[src/rtl/channel_refresh_scheduler.sv]
// Per-channel DDR4 refresh scheduler: per-rank tREFI/debt tracking, rank fencing, PREA+REF issue.
// Optional feature macro: REFRESH_STAGGER_EN spreads the per-rank tREFI expiries after reset.
module channel_refresh_scheduler #(
  parameter int unsigned NUMRANK = 4,
  parameter int unsigned TREFI   = 7800,
  parameter int unsigned TRP     = 16,
  parameter int unsigned TRFC    = 256,
  parameter int unsigned URGENT  = 4,
  parameter int unsigned MAXDEBT = 8,
  localparam int unsigned RW     = (NUMRANK > 1) ? $clog2(NUMRANK) : 1
) (
  input  logic               clk,
  input  logic               rst_n,
  input  logic               refresh_en,
  input  logic [NUMRANK-1:0] rank_busy,
  output logic [NUMRANK-1:0] ref_fence,
  output logic               cmd_valid,
  input  logic               cmd_ready,
  output logic [1:0]         cmd_op,
  output logic [RW-1:0]      cmd_rank,
  output logic [NUMRANK-1:0] ref_active,
  output logic               ref_overflow
);

  localparam int unsigned CW   = (TREFI > 1) ? $clog2(TREFI) : 1;
  localparam int unsigned DW   = $clog2(MAXDEBT + 1);
  localparam int unsigned TMAX = (TRP > TRFC) ? TRP : TRFC;
  localparam int unsigned WW   = (TMAX > 1) ? $clog2(TMAX) : 1;
`ifdef REFRESH_STAGGER_EN
  localparam int unsigned STAGGER = TREFI / NUMRANK;
`else
  localparam int unsigned STAGGER = 0;
`endif

  typedef enum logic [2:0] {StIdle, StPre, StWaitRp, StRef, StWaitRfc} state_e;

  state_e             state_q, state_d;
  logic [RW-1:0]      rank_q, rank_d, ptr_q, ptr_d, sel, cmd_rank_d;
  logic [WW-1:0]      wait_q, wait_d;
  logic [CW-1:0]      refi_q [NUMRANK];
  logic [CW-1:0]      refi_d [NUMRANK];
  logic [DW-1:0]      debt_q [NUMRANK];
  logic [DW-1:0]      debt_d [NUMRANK];
  logic [NUMRANK-1:0] expire, eligible, fence_d, active_d;
  logic               sel_found, ref_dec, valid_d, ovf_d;
  logic [1:0]         op_d;

  always_comb begin
    for (int r = 0; r < NUMRANK; r++) begin
      expire[r] = refresh_en && (refi_q[r] == '0);
      refi_d[r] = refi_q[r];
      if (refresh_en) refi_d[r] = expire[r] ? CW'(TREFI - 1) : refi_q[r] - CW'(1);
      eligible[r] = (debt_q[r] != '0) && (!rank_busy[r] || (debt_q[r] >= DW'(URGENT)));
    end
  end

  // Scan downwards so the eligible rank closest after the pointer wins.
  always_comb begin : p_rr
    logic [RW-1:0] idx;
    idx       = '0;
    sel_found = 1'b0;
    sel       = ptr_q;
    for (int i = NUMRANK - 1; i >= 0; i--) begin
      idx = RW'((int'(ptr_q) + i) % NUMRANK);
      if (eligible[idx]) begin
        sel_found = 1'b1;
        sel       = idx;
      end
    end
  end

  always_comb begin
    state_d = state_q;
    rank_d  = rank_q;
    ptr_d   = ptr_q;
    wait_d  = wait_q;
    valid_d = cmd_valid;
    ref_dec = 1'b0;
    case (state_q)
      StIdle: begin
        if (refresh_en && sel_found) begin
          state_d = StPre;
          rank_d  = sel;
          valid_d = !rank_busy[sel];
          ptr_d   = (int'(sel) == NUMRANK - 1) ? '0 : sel + RW'(1);
        end
      end
      StPre: begin
        if (cmd_valid) begin
          if (cmd_ready) begin
            valid_d = 1'b0;
            wait_d  = WW'(TRP - 1);
            state_d = StWaitRp;
          end
        end else if (!rank_busy[rank_q]) begin
          valid_d = 1'b1;
        end
      end
      StWaitRp: begin
        if (wait_q == '0) begin
          state_d = StRef;
          valid_d = 1'b1;
        end else begin
          wait_d = wait_q - WW'(1);
        end
      end
      StRef: begin
        if (cmd_valid && cmd_ready) begin
          valid_d = 1'b0;
          ref_dec = 1'b1;
          wait_d  = WW'(TRFC - 1);
          state_d = StWaitRfc;
        end
      end
      StWaitRfc: begin
        if (wait_q == '0) state_d = StIdle;
        else              wait_d  = wait_q - WW'(1);
      end
      default: state_d = StIdle;
    endcase

    op_d       = 2'b00;
    cmd_rank_d = '0;
    if (valid_d) begin
      op_d       = (state_d == StRef) ? 2'b10 : 2'b01;
      cmd_rank_d = rank_d;
    end
  end

  // A same-cycle expiry and REF decrement on one rank cancel out.
  always_comb begin : p_debt
    logic dec;
    dec   = 1'b0;
    ovf_d = ref_overflow;
    for (int r = 0; r < NUMRANK; r++) begin
      dec       = ref_dec && (int'(rank_q) == r);
      debt_d[r] = debt_q[r];
      if (expire[r] && !dec) begin
        if (debt_q[r] == DW'(MAXDEBT)) ovf_d     = 1'b1;
        else                           debt_d[r] = debt_q[r] + DW'(1);
      end else if (dec && !expire[r]) begin
        debt_d[r] = debt_q[r] - DW'(1);
      end
      fence_d[r]  = (debt_d[r] >= DW'(URGENT)) ||
                    ((state_d != StIdle) && (int'(rank_d) == r));
      active_d[r] = (state_d inside {StWaitRp, StRef, StWaitRfc}) && (int'(rank_d) == r);
    end
  end

  always_ff @(posedge clk or negedge rst_n) begin
    if (!rst_n) begin
      state_q      <= StIdle;
      rank_q       <= '0;
      ptr_q        <= '0;
      wait_q       <= '0;
      cmd_valid    <= 1'b0;
      cmd_op       <= 2'b00;
      cmd_rank     <= '0;
      ref_fence    <= '0;
      ref_active   <= '0;
      ref_overflow <= 1'b0;
      for (int r = 0; r < NUMRANK; r++) begin
        refi_q[r] <= CW'(TREFI - 1 - r * STAGGER);
        debt_q[r] <= '0;
      end
    end else begin
      state_q      <= state_d;
      rank_q       <= rank_d;
      ptr_q        <= ptr_d;
      wait_q       <= wait_d;
      cmd_valid    <= valid_d;
      cmd_op       <= op_d;
      cmd_rank     <= cmd_rank_d;
      ref_fence    <= fence_d;
      ref_active   <= active_d;
      ref_overflow <= ovf_d;
      for (int r = 0; r < NUMRANK; r++) begin
        refi_q[r] <= refi_d[r];
        debt_q[r] <= debt_d[r];
      end
    end
  end

endmodule

[config.mk]
export PLATFORM = asap7
export DESIGN_NAME = channel_refresh_scheduler
export DESIGN_NICKNAME = d
export VERILOG_FILES = /design/src/rtl/channel_refresh_scheduler.sv
export SDC_FILE = /design/constraint.sdc
export NUM_CORES = 1
export LEC_CHECK = 0
export BUFFER_PORTS_ARGS = -buffer_cell BUFx2_ASAP7_75t_R
export CAP_MARGIN = 40
export CORE_MARGIN = 2
export CORE_UTILIZATION = 41
export CORNER = BC
export DETAILED_ROUTE_END_ITERATION = 10
export PLACE_DENSITY = 0.7
export SETUP_SLACK_MARGIN = 10.0
export SKIP_LAST_GASP = 1
export SYNTH_ARGS = -nofsm -noshare
export SYNTH_HDL_FRONTEND = slang
export SYNTH_SLANG_ARGS = --single-unit
[constraint.sdc]
# times in ps, capacitances in fF
create_clock -name clk -period 220 [get_ports clk]
set_input_delay 11 -clock clk [delete_from_list [all_inputs] [get_ports clk]]
set_output_delay 11 -clock clk [all_outputs]
set_load 3 [all_outputs]
==> results.txt, run 1 <==
Status - complete, but fails checks
Failing checks - negative setup slack
FILL cells - 893
Count of different cell masters after synthesis - 41
CTS max path bufs - 2
Detailed-route wire length - 1380 microns
DR pass1 iterations - 4
FMAX - 4.48 GHz
Die extent in x - 17.8 microns
Power density cells - 16800 mW/mm^2
Initial Utilization - 0.422
Synth top area cells - DFFASRHQNx1, XNOR2x2, AND3x1
Post-synthesis compound-gate area fraction - 0.124
Pwr Total - 1.66 mW
Rel. slew slack - 0.573
Total grt overflow - 0
Sequential area share after synthesis - 0.470
Hold Path Class - in2reg
Post-Syn Instances - 496
# DRC - 0
DP HPWL - 1060 microns
Place WS - -0.681 ps
Placed inst area - 94.6 sq um
Post-synthesis register bit count - 97
Cell area after synthesis - 78.2 sq um
Most common cell in the netlist - DFFASRHQNx1
Final worst-path cycle share - 1.01
Clock Sinks - 97
Clk slew on worst S/H paths - 20 ps
Top cell type's share of synthesized area - 0.470
Total CTS buffers - 9
Largest family of logic cells by synthesized area - simple AND/OR/NAND/NOR gates
Worst Skew - 3.52 ps
Overall Global Routing Usage - 0.0540
Unrepaired setup endpoints after global routing - yes
Root buf cell - BUFx4
XOR/XNOR Fraction of Synth Area - 0.130
Largest net degree at the start of global routing - 64
Final Wtd Congestion - 0.551
Slowest-stage cell, CP - DFFASRHQNx1
Final net count - 740
Critical Path Max Stage Delay - 57 ps
Antenna-violating nets left - 0
Worst EP required - 256 ps
Ports - 22
Leakage - 63.3 nW
First-pass GRT wire length - 2320 microns
Multi-input gate area - 38.6 sq um
Ys async rst share - 1.00
Area Overhead vs Synth - 26.5%
Setup crit end kind - register
Depth of the CTS H-tree - 3
Synth warn - 1
Crit path cell chain - INVx4, OR5x1, BUFx3, OA31x2, AO32x1, XNOR2x2, OR2x2, AO21x2
R2R Setup Slk - -3 ps
FP Rows - 50
PnR worst setup slack - -3.30 ps
Vias per cell - 6.30
Vias - 5257
Adder-Cell Fraction of Synth Area - 0
Layout cell share with drive strength beyond 1 - 0.443
Slew @ Worst Pin - 137 ps
Core Region - 185 sq um
Later-pin clock latency in the skew report - 49 ps
CP Class - reg2reg
Top_reg_cell synth - DFFASRHQNx1
Ant diodes - 0
Fin area - 98.9 sq um
Crit path DAT - 259 ps
Syn_area_per_cell - 0.158 sq um
Minimum clock period - 223 ps
Vias in the first global route - 4978
Worst setup SP type - register
Setup Viol. Count Final - 4
CTS tree - done
Layout Utilization - 0.534
Max FO, Critical Path - 5
Register area - 36.8 sq um
Final TNS setup - -7.18 ps
Post-synth top area cell - DFFASRHQNx1
Buffers on Ports - 21
Initial DRC count - 89
Hold Vio Cnt, Final - 0
Drt wl/cell - 1.66 microns
Fin. max-slew vios - 0
Max VDD drop - 5.91 mV
Die area - 317 sq um
Max_cap viols - 0
Simple-Gate Fraction of Synth Area - 0.228
Commonest cells in the netlist - DFFASRHQNx1, XNOR2x2, INVx1
Die Ht - 17.8 microns
worst max-delay path, delay by kind of cell (launching register included):
family	cells	cell delay, ps
flops	1	57
buf+inv	2	27
compound gates	3	50
simple gates	2	53
xor+xnor	1	22
stage by stage:
stage	hold WS, ps	instances
finish	2.64	834
global route	0.791	834
CTS	0.835	826
detailed placement	34.2	796
global placement	35.2	796
floorplan	-14.8	592
flip-flops by register name, indices dropped and copies added (netlist names), 2 cells and up:
register    cells
refi_q         52
debt_q         16
wait_q          8
ref_active      4
ref_fence       4
state_q         3
cmd_op          2
cmd_rank        2
ptr_q           2
rank_q          2
layout make-up:
cell class | count | area share
clock buffers | 12 | 0.0164
clock inverters | 1 | 0.00103
inverters | 50 | 0.0234
multi-input cells | 333 | 0.390
flip-flops and latches | 97 | 0.372
well taps | 100 | 0.0295
tie cells | 97 | 0.0429
repair buffers | 144 | 0.125
layout by cell type (no fill, tap or decap), types with 2 or more instances in the layout:
cell type / n
BUFx3: 115
DFFASRHQNx1: 97
TIEHIx1: 97
XNOR2x2: 56
INVx1: 44
AND3x1: 38
AND2x2: 35
NOR2x1: 27
OA21x2: 26
BUFx2: 26
NAND2x1: 20
AO21x1: 16
OR3x1: 15
AND4x1: 12
AOI21x1: 11
OR2x2: 9
BUFx4: 9
AND4x2: 7
AND5x1: 5
OR4x1: 5
OA211x2: 5
AO221x1: 5
INVx2: 4
AND5x2: 4
AO32x1: 4
XOR2x2: 4
AO21x2: 4
OR5x1: 3
XNOR2x1: 3
AO211x2: 3
BUFx12: 3
BUFx6f: 3
OA31x2: 2
AND3x4: 2
OAI21x1: 2
OAI22x1: 2
routing by layer:
| layer | routed length, microns | global-route usage | vias to the layer above |
|---|---|---|---|
| M4 | 104 | 0.00988 | 32 |
| M7 | 0 | 0 | - |
| M5 | 31 | 0.0161 | 0 |
| M6 | 0 | 0 | 0 |
| M3 | 706 | 0.112 | 271 |
| M2 | 540 | 0.123 | 2903 |
| M1 | - | - | 2051 |
what timing repair did:
item                                    CTS  global route
setup buffers                            13             7
hold buffers                              4             1
gates resized for setup                   9             5
endpoints found under the hold margin    80             1
pin swaps                                26            23
endpoints found under the setup margin   22            27
worst paths after layout:
| kind | from | end | cells past startpoint |
|---|---|---|---|
| worst max-delay path | state_q[2] | ref_fence[2] | 8 |
| worst min-delay path | refresh_en | refi_q[13] | 3 |
| worst max register to register | state_q[2] | ref_fence[2] | 8 |
| worst min register to register | wait_q[5] | wait_q[5] | 1 |
| max in group asynchronous | rst_n | refi_q[43] | 5 |
| min in group asynchronous | rst_n | refi_q[3] | 5 |
logic make-up (layout without fill, tap and decap cells):
logic type,count (synthesis),in the layout
AND/OR/NAND/NOR,187,187
flip-flops,97,97
AO/OA/AOI/OAI,83,83
buffers and inverters,65,207
XOR/XNOR,63,63
other,1,97
report_power, final:
part | total (mW) | internal, mW | switching (mW)
registers | 0.784 | 0.721 | 0.0628
clock network | 0.407 | 0.194 | 0.213
logic | 0.466 | 0.297 | 0.169
No activity file was read; power rests on OpenSTA's default activity.
==> inputs of run 2 (changes only) <==
--- a/config.mk
+++ b/config.mk
@@ -11,7 +11,8 @@
 export CORE_UTILIZATION = 41
 export CORNER = BC
 export DETAILED_ROUTE_END_ITERATION = 10
-export PLACE_DENSITY = 0.7
+export PLACE_DENSITY = 0.71
+export REMOVE_ABC_BUFFERS = 1
 export SETUP_SLACK_MARGIN = 10.0
 export SKIP_LAST_GASP = 1
 export SYNTH_ARGS = -nofsm -noshare
==> results.txt, run 2 (synthesis results as in run 1) <==
Status - complete, but fails checks
Failing checks - negative setup slack
Largest delay share family, worst path - simple AND/OR/NAND/NOR gates
Minimum clock period - 222 ps
Max_cap viols - 0
Final TNS setup - -3.28 ps
Worst EP required - 256 ps
Clock Sinks - 97
Core Region - 185 sq um
Most common cell after layout, fill and taps aside - BUFx3
Crit path cell chain - AND4x2, AND4x2, NAND2x2, AND5x2, AO21x1, XNOR2x2, AO211x2
Final Wtd Congestion - 0.560
Buffers on Ports - 21
FMAX - 4.50 GHz
Initial Utilization - 0.422
CTS tree - done
Root buf cell - BUFx4
First-pass GRT wire length - 2340 microns
Vias in the first global route - 5103
DP HPWL - 1070 microns
Slowest-stage cell, CP - DFFASRHQNx1
Largest net degree at the start of global routing - 49
Rel. slew slack - 0.607
Antenna-violating nets left - 0
PnR worst setup slack - -2.41 ps
Final worst-path cycle share - 1.01
Area Overhead vs Synth - 30.5%
Overall Global Routing Usage - 0.0545
FILL cells - 891
CTS max path bufs - 2
Later-pin clock latency in the skew report - 51 ps
Largest reg by FF count - refi_q
Die Ht - 17.8 microns
Worst setup SP type - register
Setup crit end kind - register
Ports - 22
Hold Path Class - in2reg
DR pass1 iterations - 4
Setup Viol. Count Final - 3
FP Rows - 50
Max VDD drop - 6.36 mV
Crit path DAT - 259 ps
Power density cells - 16500 mW/mm^2
Total CTS buffers - 9
Worst Skew - 4.57 ps
Critical Path Max Stage Delay - 45 ps
Vias per cell - 6.28
Die extent in x - 17.8 microns
Final net count - 770
CP Class - reg2reg
Max reg flops - 52
Drt wl/cell - 1.63 microns
Biggest regs - refi_q x52, debt_q x16, wait_q x8
Initial DRC count - 70
Fin. max-slew vios - 0
Place WS - -6.91 ps
# DRC - 0
Vias - 5446
Depth of the CTS H-tree - 3
Ant diodes - 0
Layout Utilization - 0.551
Pwr Total - 1.69 mW
Hold Vio Cnt, Final - 0
Detailed-route wire length - 1410 microns
Commonest non-fill, non-tap cells in the layout - BUFx3, DFFASRHQNx1, TIEHIx1
Total grt overflow - 0
Unrepaired setup endpoints after global routing - yes
Slew @ Worst Pin - 126 ps
CP bufs+invs - 0
Max FO, Critical Path - 6
Clk slew on worst S/H paths - 24 ps
Layout cell share with drive strength beyond 1 - 0.471
Die area - 317 sq um
Worst path most repeated cell - AND4x2
Leakage - 66.2 nW
[run 2: changes by cell type in the layout (fill, tap and decap cells not counted), moves of 2 or more]
| cell | delta |
|---|---|
| BUFx2 | +2 |
| BUFx3 | +27 |
| AND5x1 | -2 |
| BUFx12 | -2 |
| AND5x2 | +2 |
[run 2: report_power, final]
| group | total (mW) | switching (mW) | leakage (nW) | internal (mW) |
|---|---|---|---|---|
| combinational | 0.520 | 0.184 | 52.9 | 0.336 |
| sequential | 0.779 | 0.0587 | 12.0 | 0.721 |
| clock | 0.389 | 0.240 | 1.35 | 0.149 |
[run 2: final timing paths]
check                           depth (start not counted)           end  slack, ps        from
worst max-delay path                                    7  ref_fence[0]         -2  refi_q[40]
worst min-delay path                                    3    refi_q[13]          3  refresh_en
worst max register to register                          7  ref_fence[0]         -2  refi_q[40]
worst min register to register                          2     wait_q[7]         46   wait_q[7]
max in group asynchronous                               7    refi_q[48]        128       rst_n
min in group asynchronous                               6    refi_q[27]          8       rst_n
[run 2: final cells by class]
type | count | area [sq um] | area share
clock buffer | 10 | 1.15 | 0.0113
clock inverter | 6 | 0.773 | 0.00757
inverter | 50 | 2.27 | 0.0223
multi-input combinational | 333 | 38.9 | 0.381
sequential | 97 | 36.8 | 0.360
tap | 100 | 2.92 | 0.0286
tie | 97 | 4.24 | 0.0416
timing repair buffer | 174 | 15.0 | 0.147
[run 2: timing repair]
item                                    in CTS  in global routing
resized for setup                           14                 12
hold buffers                                 7                  0
endpoints found under the setup margin      29                 27
endpoints found under the hold margin       71                  0
gates cloned                                 0                  0
setup buffers                               24                 17
pin swaps                                   24                 32
[run 2: worst register-to-register path, delay by kind of cell, from the launching register on]
kind,cells,stage delay [ps]
XOR/XNOR,1,23
AND/OR/NAND/NOR,4,105
AO/OA/AOI/OAI,2,35
flip-flops,1,45
[run 2: metrics by stage]
step                      hold WS [ps]  instances  area [sq um]
after floorplan                  -14.8        577          80.9
after global placement            9.01        804          94.7
after detailed placement          9.14        804          94.7
after CTS                        0.782        851          99.9
after global routing              1.43        867           102
final                             2.76        867           102
[run 2: layer usage]
layer / track usage / share of wire / wire (microns)
M7: 0 / 0 / 0
M6: 0 / 0 / 0
M5: 0.0172 / 0.023 / 32
M4: 0.00829 / 0.066 / 93
M3: 0.121 / 0.55 / 771
M2: 0.116 / 0.36 / 514
==> inputs of run 3 (changes only) <==
--- a/config.mk
+++ b/config.mk
@@ -7,11 +7,13 @@
 export LEC_CHECK = 0
 export BUFFER_PORTS_ARGS = -buffer_cell BUFx2_ASAP7_75t_R
 export CAP_MARGIN = 40
+export CELL_PAD_IN_SITES_DETAIL_PLACEMENT = 0
+export CELL_PAD_IN_SITES_GLOBAL_PLACEMENT = 1
 export CORE_MARGIN = 2
 export CORE_UTILIZATION = 41
 export CORNER = BC
 export DETAILED_ROUTE_END_ITERATION = 10
-export PLACE_DENSITY = 0.71
+export PLACE_DENSITY = 0.8
 export REMOVE_ABC_BUFFERS = 1
 export SETUP_SLACK_MARGIN = 10.0
 export SKIP_LAST_GASP = 1
==> results.txt, run 3 (synthesis results as in run 1) <==
Clock Sinks - 97
Largest delay share family, worst path - compound AO/OA/AOI/OAI gates
Depth of the CTS H-tree - 3
Place WS - -6.04 ps
Core Region - 185 sq um
Worst Skew - 3.65 ps
# DRC - 0
Vias - 5515
Critical Path Max Stage Delay - 52 ps
Min Hold Slack - 3.59 ps
Buffers on Ports - 21
Later-pin clock latency in the skew report - 50 ps
Drt wl/cell - 1.68 microns
DP HPWL - 1080 microns
Final net count - 773
Hold EP - refi_q[26]
Pwr Total - 1.65 mW
Worst r2r dst - cmd_op[0]
Max_cap viols - 0
Antenna-violating nets left - 0
CP bufs+invs - 2
CP Depth - 8
Biggest regs - refi_q x52, debt_q x16, wait_q x8
Hold Path Class - in2reg
Rel. slew slack - 0.743
Layout Utilization - 0.551
Minimum clock period - 221 ps
Vias per cell - 6.35
Crit path DAT - 257 ps
CTS max path bufs - 2
Initial DRC count - 131
Unrepaired setup endpoints after global routing - yes
Hold Vio Cnt, Final - 0
PnR worst setup slack - -1.06 ps
Power density cells - 16200 mW/mm^2
DR pass1 iterations - 4
Max reg flops - 52
Slowest-stage cell, CP - DFFASRHQNx1
Status - complete, but fails checks
Largest reg by FF count - refi_q
Die area - 317 sq um
Ports - 22
Area Overhead vs Synth - 30.5%
CP Class - reg2reg
Final worst-path cycle share - 1.00
Failing checks - negative setup slack
Reg2reg start - state_q[1]
Reg2reg path depth - 8
Max FO, Critical Path - 5
Total CTS buffers - 9
Vias in the first global route - 5243
FILL cells - 943
Worst EP required - 256 ps
Max VDD drop - 5.00 mV
Initial Utilization - 0.422
FP Rows - 50
Root buf cell - BUFx4
Hold Path Stages - 3
First-pass GRT wire length - 2430 microns
Commonest non-fill, non-tap cells in the layout - BUFx3, DFFASRHQNx1, TIEHIx1
Total grt overflow - 0
Worst setup SP type - register
Hold_sp - refresh_en
Detailed-route wire length - 1460 microns
Ant diodes - 0
FMAX - 4.52 GHz
Setup crit end kind - register
Leakage - 66.6 nW
Largest net degree at the start of global routing - 26
Overall Global Routing Usage - 0.0566
Crit path cell chain - INVx1, BUFx3, AND5x2, NOR2x1, OA211x2, AO221x1, AO31x2, AOI21x1
Die extent in x - 17.8 microns
Final TNS setup - -1.06 ps
Clk slew on worst S/H paths - 21 ps
Fin. max-slew vios - 0
Slew @ Worst Pin - 82.3 ps
Die Ht - 17.8 microns
Setup Viol. Count Final - 1
Final Wtd Congestion - 0.556
CTS tree - done
Layout cell share with drive strength beyond 1 - 0.471
R2R Setup Slk - -1 ps
Most common cell after layout, fill and taps aside - BUFx3
run 3: cell type report:
| cell class | instances | area, sq um | area share |
|---|---|---|---|
| Timing Repair Buffer | 177 | 15.5 | 0.151 |
| Inverter | 50 | 2.29 | 0.0224 |
| Multi-Input combinational cell | 333 | 38.9 | 0.381 |
| Sequential cell | 97 | 36.8 | 0.360 |
| Clock buffer | 12 | 1.30 | 0.0127 |
| Tap cell | 100 | 2.92 | 0.0286 |
| Tie cell | 97 | 4.24 | 0.0416 |
| Clock inverter | 2 | 0.175 | 0.00172 |
run 3: routing by layer:
metal / vias to the layer above / wire length, microns / share of wire / GRT usage
M2: 3157 / 550 / 0.38 / 0.124
M6: 0 / 0 / 0 / 0
M7: - / 0 / 0 / 0
M3: 207 / 775 / 0.53 / 0.120
M1: 2116 / - / - / -
M5: 0 / 39 / 0.027 / 0.0172
M4: 35 / 88 / 0.060 / 0.0126
run 3: how the worst max path moves through the flow:
stage | startpoint | end | slack, ps
6_report | state_q[1] | cmd_op[0] | -1
5_1_grt | state_q[1] | cmd_op[0] | -4
4_1_cts | state_q[1] | cmd_op[0] | 0.7
3_5_place_dp | cmd_valid | ref_fence[0] | -6
3_3_place_gp | cmd_valid | ref_fence[0] | -4
2_1_floorplan | state_q[1] | ref_fence[0] | -22
run 3: worst reg2reg max path, stage by stage, from the launching register on:
cell and delay (ps):
DFFASRHQNx1 52, INVx1 16, BUFx3 18, AND5x2 28, NOR2x1 10, OA211x2 26, AO221x1 23, AO31x2 23
AOI21x1 12
run 3: power by group:
part | total (mW) | internal [mW] | switching (mW)
clock | 0.360 | 0.146 | 0.213
combinational | 0.513 | 0.328 | 0.185
sequential | 0.778 | 0.721 | 0.0572
run 3: timing repair:
| action | in CTS | in global routing |
|---|---|---|
| setup endpoints to repair | 24 | 31 |
| setup buffers | 27 | 17 |
| hold buffers | 5 | 0 |
| hold endpoints to repair | 21 | 0 |
| pin swaps | 27 | 23 |
| resized for setup | 13 | 13 |
run 3: stage by stage:
step           area (sq um)  std cells
2_1_floorplan          80.9        577
3_3_place_gp           95.1        807
3_5_place_dp           95.1        807
5_1_grt                 102        868
4_1_cts                 100        853
6_report                102        868
